==> src/rtl/task_clk_stepper.sv <==
// task_clk_stepper: host run/step/halt controller for the gated task clock.
// Releases the task clock either free-running or for an exact cycle count.
// clk_en is registered and feeds the task-clock BUFGCE enable term.
// break_in from the breakpoint logic overrides everything and halts at once.
module task_clk_stepper #(
  parameter int CNT_W = 64
) (
  input  logic             sys_clk,
  input  logic             sys_resetn,
  input  logic             cmd_valid,
  output logic             cmd_ready,
  input  logic [1:0]       cmd_op,
  input  logic [CNT_W-1:0] cmd_count,
  input  logic             break_in,
  output logic             clk_en,
  output logic             halted,
  output logic             done_valid,
  output logic [1:0]       done_cause,
  output logic [CNT_W-1:0] cycles_run
);

  // command opcodes
  localparam logic [1:0] OP_HALT  = 2'b00;
  localparam logic [1:0] OP_RUN   = 2'b01;
  localparam logic [1:0] OP_STEP  = 2'b10;
  localparam logic [1:0] OP_CLEAR = 2'b11;

  // response causes
  localparam logic [1:0] RSP_HALT  = 2'b00;
  localparam logic [1:0] RSP_DONE  = 2'b01;
  localparam logic [1:0] RSP_BREAK = 2'b10;
  localparam logic [1:0] RSP_REJ   = 2'b11;

  // FSM encoding
  localparam logic [1:0] S_HALTED = 2'd0;
  localparam logic [1:0] S_RUN    = 2'd1;
  localparam logic [1:0] S_STEP   = 2'd2;

  typedef struct packed {
    logic       vld;
    logic [1:0] cause;
  } rsp_t;

  logic [1:0]       state, state_nx;
  logic [CNT_W-1:0] remaining, rem_nx;
  rsp_t             rsp_nx;
  logic             clr_nx;
  logic             is_halt;
  logic             expire;

  // The controller never back-pressures; every valid command is taken.
  assign cmd_ready = 1'b1;
  assign halted    = (state == S_HALTED);

  assign is_halt = cmd_valid && (cmd_op == OP_HALT);
  // Last granted cycle of a STEP: full-width compare so huge counts are exact.
  assign expire  = clk_en && (remaining == CNT_W'(1));

  // Next-state / response decode. Forced halts (break, HALT, expiry) win over
  // any other command in the same cycle; a losing command is simply dropped.
  always_comb begin
    state_nx = state;
    rem_nx   = remaining;
    rsp_nx   = '0;
    clr_nx   = 1'b0;
    case (state)
      S_HALTED: begin
        if (cmd_valid) begin
          case (cmd_op)
            OP_HALT: begin
              rsp_nx = '{vld: 1'b1, cause: RSP_HALT};
            end
            OP_RUN: begin
              if (break_in) rsp_nx   = '{vld: 1'b1, cause: RSP_BREAK};
              else          state_nx = S_RUN;
            end
            OP_STEP: begin
              if (cmd_count == '0) begin
                rsp_nx = '{vld: 1'b1, cause: RSP_DONE};
              end else if (break_in) begin
                rsp_nx = '{vld: 1'b1, cause: RSP_BREAK};
              end else begin
                state_nx = S_STEP;
                rem_nx   = cmd_count;
              end
            end
            default: begin // OP_CLEAR
              clr_nx = 1'b1;
              rsp_nx = '{vld: 1'b1, cause: RSP_DONE};
            end
          endcase
        end
      end
      S_RUN, S_STEP: begin
        if (state == S_STEP && clk_en) rem_nx = remaining - CNT_W'(1);
        if (break_in) begin
          state_nx = S_HALTED;
          rem_nx   = '0;
          rsp_nx   = '{vld: 1'b1, cause: RSP_BREAK};
        end else if (is_halt) begin
          state_nx = S_HALTED;
          rem_nx   = '0;
          rsp_nx   = '{vld: 1'b1, cause: RSP_HALT};
        end else if (state == S_STEP && expire) begin
          state_nx = S_HALTED;
          rem_nx   = '0;
          rsp_nx   = '{vld: 1'b1, cause: RSP_DONE};
        end else if (cmd_valid) begin
          rsp_nx = '{vld: 1'b1, cause: RSP_REJ};
        end
      end
      default: begin
        state_nx = S_HALTED;
        rem_nx   = '0;
      end
    endcase
  end

  // FSM, step counter and registered clock enable. clk_en is derived from the
  // next state so a grant shows up the cycle after accept and a halt drops it
  // the cycle after the stop condition is seen.
  always_ff @(posedge sys_clk or negedge sys_resetn) begin
    if (!sys_resetn) begin
      state     <= S_HALTED;
      remaining <= '0;
      clk_en    <= 1'b0;
    end else begin
      state     <= state_nx;
      remaining <= rem_nx;
      clk_en    <= (state_nx != S_HALTED);
    end
  end

  // One-cycle response pulse; cause reads 0 when no pulse is present.
  always_ff @(posedge sys_clk or negedge sys_resetn) begin
    if (!sys_resetn) begin
      done_valid <= 1'b0;
      done_cause <= 2'b00;
    end else begin
      done_valid <= rsp_nx.vld;
      done_cause <= rsp_nx.cause;
    end
  end

  // Granted-cycle counter; wraps, cleared only by CLEAR while halted.
  always_ff @(posedge sys_clk or negedge sys_resetn) begin
    if (!sys_resetn)  cycles_run <= '0;
    else if (clr_nx)  cycles_run <= '0;
    else if (clk_en)  cycles_run <= cycles_run + CNT_W'(1);
  end

endmodule

==> config.mk <==
export PLATFORM = ihp-sg13g2
export DESIGN_NAME = task_clk_stepper
export DESIGN_NICKNAME = d
export VERILOG_FILES = /design/src/rtl/task_clk_stepper.sv
export SDC_FILE = /design/constraint.sdc
export NUM_CORES = 1
export LEC_CHECK = 0
export ABC_AREA = 1
export BUFFER_PORTS_ARGS = -buffer_cell sg13g2_buf_2
export CAP_MARGIN = 20
export CELL_PAD_IN_SITES_DETAIL_PLACEMENT = 1
export CELL_PAD_IN_SITES_GLOBAL_PLACEMENT = 2
export CORE_UTILIZATION = 39
export CTS_CLUSTER_DIAMETER = 150
export CTS_CLUSTER_SIZE = 7
export DETAILED_ROUTE_END_ITERATION = 8
export GPL_TIMING_DRIVEN = 0
export HOLD_SLACK_MARGIN = 0.05
export PLACE_DENSITY_LB_ADDON = 0.1
export SETUP_SLACK_MARGIN = 0.2
export SYNTH_ARGS = -nofsm -noshare
export SYNTH_HDL_FRONTEND = slang
export SYNTH_SLANG_ARGS = --single-unit
==> constraint.sdc <==
create_clock -name sys_clk -period 3.21 [get_ports sys_clk]
set_input_delay 0.1605 -clock sys_clk [delete_from_list [all_inputs] [get_ports sys_clk]]
set_output_delay 0.1605 -clock sys_clk [all_outputs]
set_load 0.02 [all_outputs]
==> ihp-sg13g2_excerpts/config.mk <==
# Some lines of ihp-sg13g2/config.mk
# A value set with ?= is a default, which the design's own settings replace.
export DONT_USE_CELLS += \
sg13g2_lgcp_1 \
sg13g2_sighold \
sg13g2_slgcp_1 \
sg13g2_dfrbp_2
export IO_PLACER_V ?= Metal2
export IO_PLACER_H ?= Metal3
export CORE_MARGIN ?= 17.5
export PLACE_DENSITY ?= 0.65
export MIN_ROUTING_LAYER    ?= Metal2
export MAX_ROUTING_LAYER    ?= Metal5
==> ihp-sg13g2_excerpts/tech.lef <==
# Some lines of ihp-sg13g2/lef/sg13g2_tech.lef
LAYER Metal1
  TYPE ROUTING ;
  DIRECTION HORIZONTAL ;
  PITCH 0.42 ;
  WIDTH 0.16 ;
END Metal1
LAYER Metal2
  TYPE ROUTING ;
  DIRECTION VERTICAL ;
  PITCH 0.48 ;
  WIDTH 0.20 ;
END Metal2
LAYER Metal3
  TYPE ROUTING ;
  DIRECTION HORIZONTAL ;
  PITCH 0.42 ;
  WIDTH 0.20 ;
END Metal3
LAYER Metal4
  TYPE ROUTING ;
  DIRECTION VERTICAL ;
  PITCH 0.48 ;
  WIDTH 0.20 ;
END Metal4
LAYER Metal5
  TYPE ROUTING ;
  DIRECTION HORIZONTAL ;
  PITCH 0.42 ;
  WIDTH 0.20 ;
END Metal5
# Some lines of ihp-sg13g2/lef/sg13g2_stdcell.lef
SITE CoreSite
  CLASS CORE ;
  SIZE 0.48 BY 3.78 ;
END CoreSite
==> ihp-sg13g2_excerpts/setRC.tcl <==
# Some lines of ihp-sg13g2/setRC.tcl
# Resistance in kohm and capacitance in pF, per um of wire. Final timing uses extracted values instead.
set_layer_rc -layer Metal2 -resistance 2.53519E-03 -capacitance 1.69121E-04
set_layer_rc -layer Metal3 -resistance 1.54329E-03 -capacitance 1.82832E-04
set_layer_rc -layer Metal4 -resistance 6.31424E-04 -capacitance 1.66454E-04
set_layer_rc -layer Metal5 -resistance 6.84051E-04 -capacitance 8.57431E-05
set_wire_rc -signal -resistance 2.07259E-03 -capacitance 1.73072E-04
set_wire_rc -clock -resistance 2.48603E-03 -capacitance 1.44812E-04
==> ihp-sg13g2_excerpts/cells.lib <==
/* Excerpt of the cell library that the flow read, with its values unchanged. It holds, for a
   selection of cell families, the type with the most total area after synthesis of the first run.
   It also covers part of the worst setup path after layout of the first run. Some of that path's
   arcs have their delay table, with only the index points near the path's slews and loads. The
   other tables are samples, cut to their first index points. Everything else is left out. */
/* ihp-sg13g2/lib/sg13g2_stdcell_typ_1p20V_25C.lib */
library (sg13g2_stdcell_typ_1p20V_25C) {
  delay_model : table_lookup;
  capacitive_load_unit (1,pf);
  leakage_power_unit : "1pW";
  time_unit : "1ns";
  voltage_unit : "1V";
  nom_temperature : 25;
  nom_voltage : 1.2;
  operating_conditions (sg13g2_stdcell_typ_1p20V_25C) {
    process : 1;
    temperature : 25;
    voltage : 1.2;
  }
  power_lut_template (POWER_7x7ds1) {
    variable_1 : input_transition_time;
    variable_2 : total_output_net_capacitance;
  }
  lu_table_template (TIMING_DELAY_7x7ds1) {
    variable_1 : input_net_transition;
    variable_2 : total_output_net_capacitance;
  }
  power_lut_template (passive_POWER_7x1ds1) {
    variable_1 : input_transition_time;
  }
  cell (sg13g2_buf_4) {
    area : 14.5152;
    pin (X) {
      direction : "output";
      function : "A";
      timing () {
        related_pin : "A";
        timing_sense : positive_unate;
        timing_type : combinational;
        cell_fall (TIMING_DELAY_7x7ds1) {
          index_1 ("0.0186, 0.0966, 0.174");
          index_2 ("0.001, 0.0936, 0.156");
          values ( \
            "0.0624446, 0.126646, 0.162059", \
            "0.0998451, 0.165055, 0.200625", \
            "0.124525, 0.191821, 0.227359" \
          );
        }
      }
    }
    pin (A) {
      direction : "input";
      capacitance : 0.00370215;
    }
  }
  cell (sg13g2_dfrbpq_1) {
    area : 48.9888;
    cell_leakage_power : 510.516;
    pin (Q) {
      direction : "output";
      function : "IQ";
      timing () {
        related_pin : "CLK";
        timing_sense : non_unate;
        timing_type : rising_edge;
        cell_fall (TIMING_DELAY_7x7ds1) {
          index_1 ("0.0186, 0.0966");
          index_2 ("0.001, 0.0234");
          values ( \
            "0.154285, 0.209118", \
            "0.191894, 0.246853" \
          );
        }
      }
    }
    pin (CLK) {
      direction : "input";
      capacitance : 0.00276968;
      internal_power () {
        rise_power (passive_POWER_7x1ds1) {
          index_1 ("0.0186, 0.0966, 0.174");
          values ( \
            "0.0110468, 0.0106605, 0.0106869" \
          );
        }
      }
    }
    pin (D) {
      direction : "input";
      capacitance : 0.00141962;
    }
    pin (RESET_B) {
      direction : "input";
      capacitance : 0.00508666;
    }
    ff (IQ,IQN) {
      clear : "RESET_B'";
      clocked_on : "CLK";
      next_state : "D";
    }
  }
  cell (sg13g2_inv_1) {
    area : 5.4432;
    cell_leakage_power : 63.0032;
    pin (Y) {
      direction : "output";
      function : "!(A)";
    }
    pin (A) {
      direction : "input";
      capacitance : 0.00286745;
    }
  }
  cell (sg13g2_nand4_1) {
    area : 10.8864;
    pin (Y) {
      direction : "output";
      function : "!(A*B*C*D)";
      timing () {
        related_pin : "A";
        timing_sense : negative_unate;
        timing_type : combinational;
        cell_fall (TIMING_DELAY_7x7ds1) {
          index_1 ("0.0966, 0.174, 0.3294");
          index_2 ("0.001, 0.0234");
          values ( \
            "0.0832838, 0.269501", \
            "0.101703, 0.302745", \
            "0.128065, 0.362824" \
          );
        }
      }
    }
    pin (A) {
      direction : "input";
      capacitance : 0.00287103;
    }
    pin (B) {
      direction : "input";
      capacitance : 0.00301034;
    }
    pin (C) {
      direction : "input";
      capacitance : 0.00302907;
    }
    pin (D) {
      direction : "input";
      capacitance : 0.00299934;
    }
  }
  cell (sg13g2_nor2_1) {
    area : 7.2576;
    cell_leakage_power : 82.9235;
    pin (Y) {
      direction : "output";
      function : "!(A+B)";
    }
    pin (A) {
      direction : "input";
      capacitance : 0.00304068;
    }
    pin (B) {
      direction : "input";
      capacitance : 0.00291906;
    }
  }
  cell (sg13g2_nor3_2) {
    area : 16.3296;
    pin (Y) {
      direction : "output";
      function : "!(A+B+C)";
      timing () {
        related_pin : "B";
        timing_sense : negative_unate;
        timing_type : combinational;
        cell_rise (TIMING_DELAY_7x7ds1) {
          index_1 ("0.0186, 0.0966");
          index_2 ("0.001, 0.0468");
          values ( \
            "0.0646975, 0.269395", \
            "0.0892436, 0.298488" \
          );
        }
      }
    }
    pin (A) {
      direction : "input";
      capacitance : 0.00575969;
    }
    pin (B) {
      direction : "input";
      capacitance : 0.0057518;
    }
    pin (C) {
      direction : "input";
      capacitance : 0.00557185;
    }
  }
  cell (sg13g2_o21ai_1) {
    area : 9.072;
    cell_leakage_power : 126.64;
    pin (Y) {
      direction : "output";
      function : "!((A1+A2)*B1)";
      internal_power () {
        related_pin : "B1";
        rise_power (POWER_7x7ds1) {
          index_1 ("0.0186, 0.0966");
          index_2 ("0.001, 0.0234, 0.039");
          values ( \
            "0.00172614, 0.00224959, 0.00224182", \
            "0.00156982, 0.00200902, 0.00204874" \
          );
        }
      }
    }
    pin (A1) {
      direction : "input";
      capacitance : 0.00337155;
    }
    pin (A2) {
      direction : "input";
      capacitance : 0.0033406;
    }
    pin (B1) {
      direction : "input";
      capacitance : 0.00320963;
    }
  }
}
# Word-level counts from Yosys, hierarchy flattened
# Cells that the tools add are included.
[word_totals]
input_bits = 70
latch_bits = 0
register_bits = 134
ram_bits = 0
mem_bits_ro = 0
word_cells = 62
output_inout_bits = 70
memories = 0
[classes]
addsub = 2
mux = 32
bitwise = 0
n_reduce_logical = 12
mul = 0
div_mod_pow = 0
magnitude_cmp = 0
n_shift = 0
eq_ne = 10
[ops]
columns = ["cell", "n"]
rows = [
  ["64-bit 2-to-1 mux", 10],
  ["64-bit one-hot mux with 2 select lines", 1],
  ["64-bit by 1-bit adder with 64-bit output, second input constant", 1],
  ["64-bit by 1-bit == test with 1-bit output, second input constant", 1],
  ["64-bit logical NOT", 1],
  ["64-bit by 1-bit subtractor with 64-bit output, second input constant", 1],
  ["3-bit 2-to-1 mux", 7],
  ["2-bit 2-to-1 mux", 7],
  ["3-bit one-hot mux with 3 select lines", 1],
  ["2-bit one-hot mux with 2 select lines", 2],
  ["2-bit != test, second input constant", 3],
  ["3-bit one-hot mux with 2 select lines", 1],
  ["5-bit != test, second input constant", 1],
  ["5-bit AND reduction", 1],
  ["2-bit by 1-bit == test with 1-bit output, second input constant", 2],
  ["2-bit == test, second input constant", 2],
  ["1-bit logical AND", 4],
  ["2-bit logical NOT", 2],
  ["2-bit nonzero test", 2],
  ["1-bit 2-to-1 mux", 3],
  ["3-bit OR reduction", 1],
  ["2-bit by 1-bit != test with 1-bit output, second input constant", 1],
  ["2-bit OR reduction", 1],
]

# Logic depth before layout (Yosys ltp)
# Gate-level depths: netlist of the first run.
[logic_depth]
word_depth = 8
ltp_mapped = 18
depth_no_buf = 16

# Least setup slack after synthesis of the first run
# OpenSTA, ideal clock, no wires.
[synth_path]
path_kind = "flip-flop to flip-flop"
start = "register remaining[1]"
end = "register remaining[61]"
setup_time_ns = 0.123
t_arrival_ns = 1.942
path_slack_ns = 1.145
required_time_ns = 3.087
path_stages_with_launch = 18
path_buffers = 3
period_less_slack_ns = 2.065
path_cell_list = "dfrbpq_1 -> nor2_2 -> nand3_1 -> buf_4 -> nor3_2 -> nand4_1 -> buf_4 -> nor3_2 -> nand3_1 -> nor3_2 -> nand3_1 -> buf_2 -> nor3_2 -> nand3_1 -> nand2_1 -> nand2_1 -> nand2_1 -> a21oi_1"
[synth_between]
elab_chain_cells = 7
word_cells_on_any_way = 11
classes_between = "1 x add/sub; 2 x eq/ne; 5 x mux; 3 x reduce/logical"
[synth_rtl]
columns = ["item", "line_no", "rtl"]
rows = [
  ["start: declaration", "45", "logic [CNT_W-1:0] remaining, rem_nx;"],
  ["start signal: assignment", "129", "remaining <= rem_nx;"],
  ["parallel branches: the longest is 7 deep, another holds 64-bit by 1-bit subtractor with 64-bit output", "-", ""],
]
# Several ways; the timed one is not identified. The select of a mux whose other input is x is not followed.
# A chain may end at the register's enable or synchronous reset.

# Final worst setup path of the first run
[layout_path]
start = "register remaining[6]"
end = "register remaining[59]"
# Same word-level chain as after synthesis.

# Cells and area after synthesis of the first run, for the excerpt's cell types
[synth_cells_by_type]
columns = ["cell_type", "n", "area_um2"]
rows = [
  ["dfrbpq_1", 134, 6564.5],
  ["o21ai_1", 113, 1025.1],
  ["inv_1", 152, 827.4],
  ["nor2_1", 112, 812.9],
  ["nand4_1", 22, 239.5],
  ["nor3_2", 7, 114.3],
  ["buf_4", 2, 29.0],
  ["other types (22)", 508, 4677.3],
  ["all cells", 1050, 14289.9],
]

# Worst setup path after layout of the first run, arc by arc
# Extracted parasitics: loads include the wires, and delays are computed at the effective capacitance, not at the whole load.
[layout_path_start]
path_kind = "flip-flop to flip-flop"
launch_clock_arrival_ns = 0.3715
[layout_arcs]
columns = ["cell_type", "pins", "edge_in_out", "input_wire_delay_ns", "input_transition_ns", "fanout", "load_cap_pF", "cell_delay_ns", "out_arrival_ns"]
rows = [
  ["dfrbpq_1", "CLK -> Q", "rise -> fall", 0.0000, 0.0247, 3, 0.0118, 0.1835, 0.5550],
  ["nor2_1", "B -> Y", "fall -> rise", 0.0002, 0.0445, 3, 0.0229, 0.1765, 0.7317],
  ["nand2b_1", "B -> Y", "rise -> fall", 0.0003, 0.2016, 1, 0.0080, 0.1187, 0.8507],
  ["nor3_2", "B -> Y", "fall -> rise", 0.0001, 0.0772, 5, 0.0278, 0.2045, 1.0553],
  ["nand4_1", "A -> Y", "rise -> fall", 0.0003, 0.2034, 1, 0.0044, 0.1379, 1.1936],
  ["buf_4", "A -> X", "fall -> fall", 0.0000, 0.1109, 5, 0.0224, 0.1194, 1.3130],
  ["nor3_2", "C -> Y", "fall -> rise", 0.0002, 0.0338, 6, 0.0320, 0.1915, 1.5047],
  ["nand3_1", "A -> Y", "rise -> fall", 0.0004, 0.2422, 4, 0.0257, 0.2927, 1.7978],
  ["nor3_2", "C -> Y", "fall -> rise", 0.0005, 0.2522, 6, 0.0287, 0.2443, 2.0426],
  ["nand3_1", "A -> Y", "rise -> fall", 0.0005, 0.2338, 1, 0.0046, 0.1236, 2.1667],
  ["buf_2", "A -> X", "fall -> fall", 0.0000, 0.0950, 5, 0.0266, 0.1316, 2.2983],
  ["nor3_2", "C -> Y", "fall -> rise", 0.0003, 0.0539, 6, 0.0308, 0.1931, 2.4917],
  ["nand3_1", "A -> Y", "rise -> fall", 0.0006, 0.2218, 2, 0.0104, 0.1670, 2.6593],
  ["nand2_1", "A -> Y", "fall -> rise", 0.0001, 0.1347, 1, 0.0043, 0.0633, 2.7228],
  ["nand2_1", "A -> Y", "rise -> fall", 0.0000, 0.0489, 1, 0.0036, 0.0507, 2.7735],
  ["nand2_1", "A -> Y", "fall -> rise", 0.0000, 0.0374, 1, 0.0050, 0.0402, 2.8137],
  ["a21oi_1", "A1 -> Y", "rise -> fall", 0.0000, 0.0591, 1, 0.0020, 0.0590, 2.8728],
]
[layout_path_end]
t_arrival_ns = 2.8728
required_time_ns = 3.4578
path_slack_ns = 0.5850

==> results.json, run 1 <==
{
  "die_h_um": 226,
  "yosysMostFrequentCell": "inv_1",
  "final.min_clock_period_ps": 2630,
  "holdWs_ps": 56.3,
  "min_from": "cmd_count[54]",
  "initial_core_util_pct": 39.6,
  "skew_ps": 13.0,
  "critical_path.most_common_cell": "nor3_2",
  "placementRows": 50,
  "cts_max_path_buffers": 3,
  "cp_cell_sequence": "nor2_1, nand2b_1, nor3_2, nand4_1, buf_4, nor3_2, nand3_1, nor3_2, nand3_1, buf_2, nor3_2, nand3_1, nand2_1, nand2_1, nand2_1, a21oi_1",
  "ys_seq_area_share_pct": 45.9,
  "ir_drop_uv": 8990,
  "grt_max_degree": 17,
  "cts_tree": "done",
  "cts-buffers-inserted": 49,
  "yosysTopAreaCell": "dfrbpq_1",
  "netlist_top_cells_area": "dfrbpq_1 46%, o21ai_1 7.2%, inv_1 5.8%",
  "seq_area_um2": 6560,
  "place_area_um2": 16000,
  "max_freq_mhz": 381,
  "gr-total-overflow": 0,
  "syn_to_final_growth_pct": 28.8,
  "worstReg2RegStart": "remaining[6]$_DFFE_PN0P_",
  "synth-main-ff-cell": "dfrbpq_1",
  "antenna_found_initial": 0,
  "synth_cell_types": 29,
  "fin_setup_tns_ps": 0,
  "syn_nets": 1120,
  "crit_type": "flop to flop",
  "drc": 0,
  "io_pins": 140,
  "r2r-end": "remaining[59]$_DFFE_PN0P_",
  "grt.total_usage_pct": 10.7,
  "clock_sinks": 134,
  "slew_viol_final": 0,
  "status": "finished with violations",
  "violations": "fanout limit",
  "firstDrtPassIters": 5,
  "die_x_um": 226,
  "r2r_cells": 16,
  "critPathRequiredTime_ps": 3460,
  "vias_per_cell": 6.29,
  "r2r_setup_slack_ps": 580,
  "finalCritPeriodShare_pct": 81.8,
  "final_area_um2": 18400,
  "diodes": 0,
  "finalHoldViolCount": 0,
  "wl_per_cell_um": 30.5,
  "relSlewSlack_pct": 80.1,
  "dp_slack_ps": 585,
  "endpoint_kind": "flop",
  "stdcell_count": 1359,
  "slowest_delay_ps": 290,
  "drt_wl_total_mm": 41.4,
  "ant_nets": 0,
  "grt_pass1_wl_mm": 63.5,
  "worst_slack_ps": 585,
  "ctsHtreeMaxLevel": 5,
  "cp_slowest_cell": "nand3_1",
  "crit_fanout": 6,
  "clk_latency_ps": 370,
  "drv_fanout": 1,
  "syn_area_um2": 14300,
  "synthMuxAreaShare_pct": 0,
  "core_area_um2": 36100,
  "crit_arrival_ps": 2870,
  "fin_nets": 1425,
  "post-synth-top-area-fraction_pct": 45.9,
  "cp-endpoint": "remaining[59]$_DFFE_PN0P_",
  "power_leakage_nw": 1090,
  "drive_above_1_share_pct": 14.7,
  "synthXorXnorAreaFrac_pct": 1.42,
  "yosys.area_share.simple_pct": 25.8,
  "power_density_nw_per_um2": 315,
  "drt_iter0_drc": 484,
  "synthCells": 1050,
  "multi_input_area_um2": 6540,
  "vias": 8552,
  "setup_viol": 0,
  "synth_compound_area_share_pct": 18.5,
  "yosys-top-cells-count": "152 x inv_1, 134 x dfrbpq_1, 113 x o21ai_1",
  "maxCapViolations": 0,
  "nWellTaps": 0,
  "ys_warn_count": 1,
  "synth_seq_cells": 134,
  "die-area_um2": 51300,
  "grt_pass1_vias": 9020,
  "ctsResizeCount": 0,
  "gp_congestion": 0.540,
  "power_mw": 5.81,
  "postLayoutCoreUtil_pct": 51.0,
  "dp_cells": 1250,
  "dp_hpwl_mm": 32.2,
  "critPathLaunchType": "flop",
  "hold_path.class": "primary input to flop",
  "synth_comb_area_leader": "simple AND/OR/NAND/NOR gates",
  "tightest_slew_ps": 500,
  "cts-root-buf": "buf_8",
  "clkSlewWorstSetupHoldPaths_ps": 30,
  "fill_cells": 2537,
  "cp-startpoint": "remaining[6]$_DFFE_PN0P_",
  "port_buffers": 137,
  "avgSynthCellArea_um2": 13.6,
  "rsz0062_at_grt": "no"
}
[final cells by class]
cell class / count / area share, %
clock inverter: 6 / 0.177
buffer: 46 / 1.90
multi-input combinational: 716 / 35.5
sequential: 134 / 35.7
clock buffer: 49 / 8.17
tie: 1 / 0.0394
timing repair buffer: 254 / 14.0
inverter: 153 / 4.53
[power breakdown]
part / total [mW] / switching (mW) / internal, mW
Clock: 2.11 / 0.633 / 1.48
Sequential: 2.84 / 0.159 / 2.69
Combinational: 0.849 / 0.526 / 0.322
[per-layer routing]
metal   track usage [%]  vias up  wire length (um)
Metal1                -     4305                 -
Metal4                0        2               657
Metal3             16.7      104             18400
Metal5                0        -                 5
Metal2             27.2     4141             22300
[registers in the layout, summed over array words and instances (netlist names)]
name / flops
done_cause: 2
clk_en: 1
state: 2
cycles_run: 64
remaining: 64
done_valid: 1
[logic make-up after synthesis]
| group | after synthesis |
|---|---|
| AND/OR/NAND/NOR | 431 |
| AO/OA/AOI/OAI | 271 |
| buffers and inverters | 199 |
| flip-flops | 134 |
| XOR/XNOR | 14 |
| other | 1 |
[cells in the final DEF, fill, tap and decap left out]
cell type	synthesis	final
dfrbpq_1	134	134
dlygate4sd3_1	0	54
nand2_1	111	111
nor2_1	112	112
buf_4	2	2
nor4_2	1	1
nand3_1	45	45
nor4_1	28	28
a21oi_1	85	85
nand2b_1	17	17
nor2b_1	10	10
o21ai_1	113	113
nand3b_1	2	2
buf_8	0	33
buf_2	1	138
inv_1	152	158
xnor2_1	14	14
and3_1	4	4
or3_1	1	1
nor3_2	7	7
and2_1	14	14
nor2_2	2	2
a21o_1	7	7
a22oi_1	55	55
buf_16	0	16
buf_1	43	106
nand4_1	22	22
inv_2	1	1
tiehi	1	1
nor3_1	53	53
a221oi_1	11	11
or2_1	2	2
[critical path, delay by kind of cell, from the launching register on]
kind | cells | cell delay, ps
and+or+nand+nor | 13 | 1990
buffers and inverters | 2 | 250
AOI/OAI and AO/OA | 1 | 60
DFF | 1 | 180
[timing repair]
action                                 CTS  global route
setup buffers                            0             0
hold buffers                            54             0
endpoints found under the hold margin   54             0
setup endpoints to repair                0             0
[worst min-delay path by stage]
stage	to	slack [ps]	cells past startpoint
2_1_floorplan	clk_en$_DFF_PN0_	260	0
3_3_place_gp	remaining[20]$_DFFE_PN0P_	280	2
3_5_place_dp	remaining[20]$_DFFE_PN0P_	280	2
4_1_cts	remaining[51]$_DFFE_PN0P_	50	3
5_1_grt	remaining[48]$_DFFE_PN0P_	50	3
6_report	remaining[54]$_DFFE_PN0P_	60	3
(Power assumes the default switching activity.)
==> run 2, diff against run 1 <==
CORE_UTILIZATION = 32   (was 39)
clock period = 2.15 ns   (was 3.21 ns; I/O delays follow)
==> run 2 against run 1 <==
Net effect: the run ends with fanout limit, setup timing unresolved; worst hold slack better by 68 ps; sequential share of layout area is 3.3 points lower; routed wire length is 11% higher; clock skew is 4.8 ps lower; worst setup slack worse by 590 ps; final area is 10% higher; first-iteration DRC count is 14% lower; critical path type unchanged; largest cell class is now multi-input combinational cells.
==> results.json, run 2 (synthesis gave the netlist of run 1 again) <==
{
  "max_freq_mhz": 464,
  "antenna_found_initial": 0,
  "firstDrtPassIters": 4,
  "grt_pass1_vias": 9421,
  "status": "finished with violations",
  "clk_latency_ps": 370,
  "crit_fanout": 4,
  "placementRows": 55,
  "gr-total-overflow": 0,
  "final.min_clock_period_ps": 2150,
  "clkSlewWorstSetupHoldPaths_ps": 20,
  "nWellTaps": 0,
  "layout_common_cells": "181 x buf_1, 178 x buf_2, 147 x inv_1",
  "drt_iter0_drc": 416,
  "syn_to_final_growth_pct": 42.3,
  "finalHoldViolCount": 0,
  "p_seq_share_pct": 47.7,
  "p_clk_share_pct": 35.9,
  "crit_arrival_ps": 2410,
  "vias": 9094,
  "gp_congestion": 0.516,
  "rsz0062_at_grt": "yes",
  "internal_power_mw": 6.83,
  "critical_path.most_common_cell": "buf_1",
  "critPathLaunchType": "flop",
  "drc": 0,
  "holdWs_ps": 124,
  "power_leakage_nw": 1460,
  "drive_above_1_share_pct": 24.1,
  "drv_fanout": 1,
  "cts-root-buf": "buf_8",
  "ir_drop_uv": 7900,
  "die_h_um": 246,
  "cts_tree": "done",
  "fin_nets": 1573,
  "port_buffers": 137,
  "clock_sinks": 134,
  "cts-buffers-inserted": 49,
  "slowest_delay_ps": 210,
  "maxCapViolations": 0,
  "slew_viol_final": 0,
  "tightest_slew_ps": 338,
  "reg.largest.list": "cycles_run (64), remaining (64)",
  "endpoint_kind": "flop",
  "wl_per_cell_um": 30.6,
  "critPathRequiredTime_ps": 2400,
  "crit_type": "flop to flop",
  "die-area_um2": 60700,
  "io_pins": 140,
  "power_mw": 8.91,
  "cp_slowest_cell": "dfrbpq_2",
  "cts_max_path_buffers": 3,
  "cp_top_family": "buffers and inverters",
  "ant_nets": 0,
  "grt.total_usage_pct": 9.84,
  "ctsHtreeMaxLevel": 5,
  "setup_viol": 1,
  "core_area_um2": 43800,
  "die_x_um": 246,
  "crit_buf_inv": 15,
  "power_density_nw_per_um2": 438,
  "p_switching_mw": 2.08,
  "grt_pass1_wl_mm": 68.6,
  "worst_slack_ps": -4.69,
  "hold_path.class": "primary input to flop",
  "diodes": 0,
  "skew_ps": 8.14,
  "dp_hpwl_mm": 34.2,
  "layout_commonest_cell": "buf_1",
  "cp_cell_sequence": "nand2_2, inv_1, nand4_1, nor3_2, nand4_1, buf_1, buf_1, buf_2, buf_2, buf_1, buf_1, buf_1, buf_1, buf_1, buf_1, buf_1, buf_1, buf_1, buf_2, o21ai_1, and3_1",
  "grt_max_degree": 17,
  "vias_per_cell": 6.03,
  "finalCritPeriodShare_pct": 100,
  "drt_wl_total_mm": 46.1,
  "swShare_pct": 23.4,
  "violations": "fanout limit, setup timing",
  "relSlewSlack_pct": 86.5,
  "p_comb_share_pct": 16.4,
  "initial_core_util_pct": 32.6
}
==> run 2: routing by layer <==
metal | part of all wire (%) | vias to the layer above | GRT usage, % | routed length, um
Metal1 | - | 4605 | - | -
Metal2 | 55 | 4345 | 25.0 | 25200
Metal3 | 43 | 142 | 15.2 | 19900
Metal4 | 2.1 | 2 | 0.208 | 951
Metal5 | 0.020 | - | 0 | 9
==> run 2: power by group through the flow <==
stage / Clock (mW) / Sequential, mW / Combinational [mW]
6_report: 3.20 / 4.25 / 1.46
3_5_place_dp: 0 / 4.27 / 1.21
4_1_cts: 3.22 / 4.25 / 1.36
5_1_grt: 3.36 / 4.29 / 1.62
2_1_floorplan: 0 / 4.23 / 0.724
3_3_place_gp: 0 / 4.29 / 1.13
==> run 2: repair_timing <==
action	4_1_cts	5_1_grt
gates resized for setup	70	110
setup buffers	55	80
setup endpoints to repair	114	100
hold buffers	67	0
pin swaps	31	71
hold endpoints to repair	69	0
==> run 2: area by class of cell <==
type                            count  area, um^2
Buffer                             46         376
Sequential cell                   134        6590
Clock buffer                       49        1500
Clock inverter                      6        32.7
Tie cell                            1        7.26
Fill cell                        3145       23500
Timing Repair Buffer              402        4070
Multi-Input combinational cell    716        6890
Inverter                          153         865
==> run 2: per-stage QoR <==
step	utilization (%)	std cells	setup TNS, ps	setup WS [ps]	instance area [um^2]
after detailed placement	36.5	1250	-23170	-497	16000
after global routing	46.4	1507	-1160	-142	20300
after global placement	35.5	1187	-24050	-561	15500
after CTS	44.0	1427	0	73.2	19300
after floorplan	-	1050	0	91.8	14300
final	46.4	1507	-4.69	-4.69	20300
==> run 2: path summary, 6_finish.rpt <==
check / from / endpoint / slack [ps] / cells past startpoint
min: cmd_op[0] / done_cause[1]$_DFF_PN0_ / 120 / 4
max: cycles_run[6]$_DFFE_PN0P_ / cycles_run[22]$_DFFE_PN0P_ / -5 / 21
max in group asynchronous: sys_resetn / remaining[25]$_DFFE_PN0P_ / 1150 / 5
max reg2reg: cycles_run[6]$_DFFE_PN0P_ / cycles_run[22]$_DFFE_PN0P_ / -5 / 21
min reg2reg: remaining[15]$_DFFE_PN0P_ / remaining[15]$_DFFE_PN0P_ / 290 / 2
min in group asynchronous: sys_resetn / cycles_run[8]$_DFFE_PN0P_ / 360 / 3
==> run 2: worst min-delay path, cell delays in order <==
cell and delay, ps:
buf_2 60, nor3_1 60, nand3b_1 110, a22oi_1 90
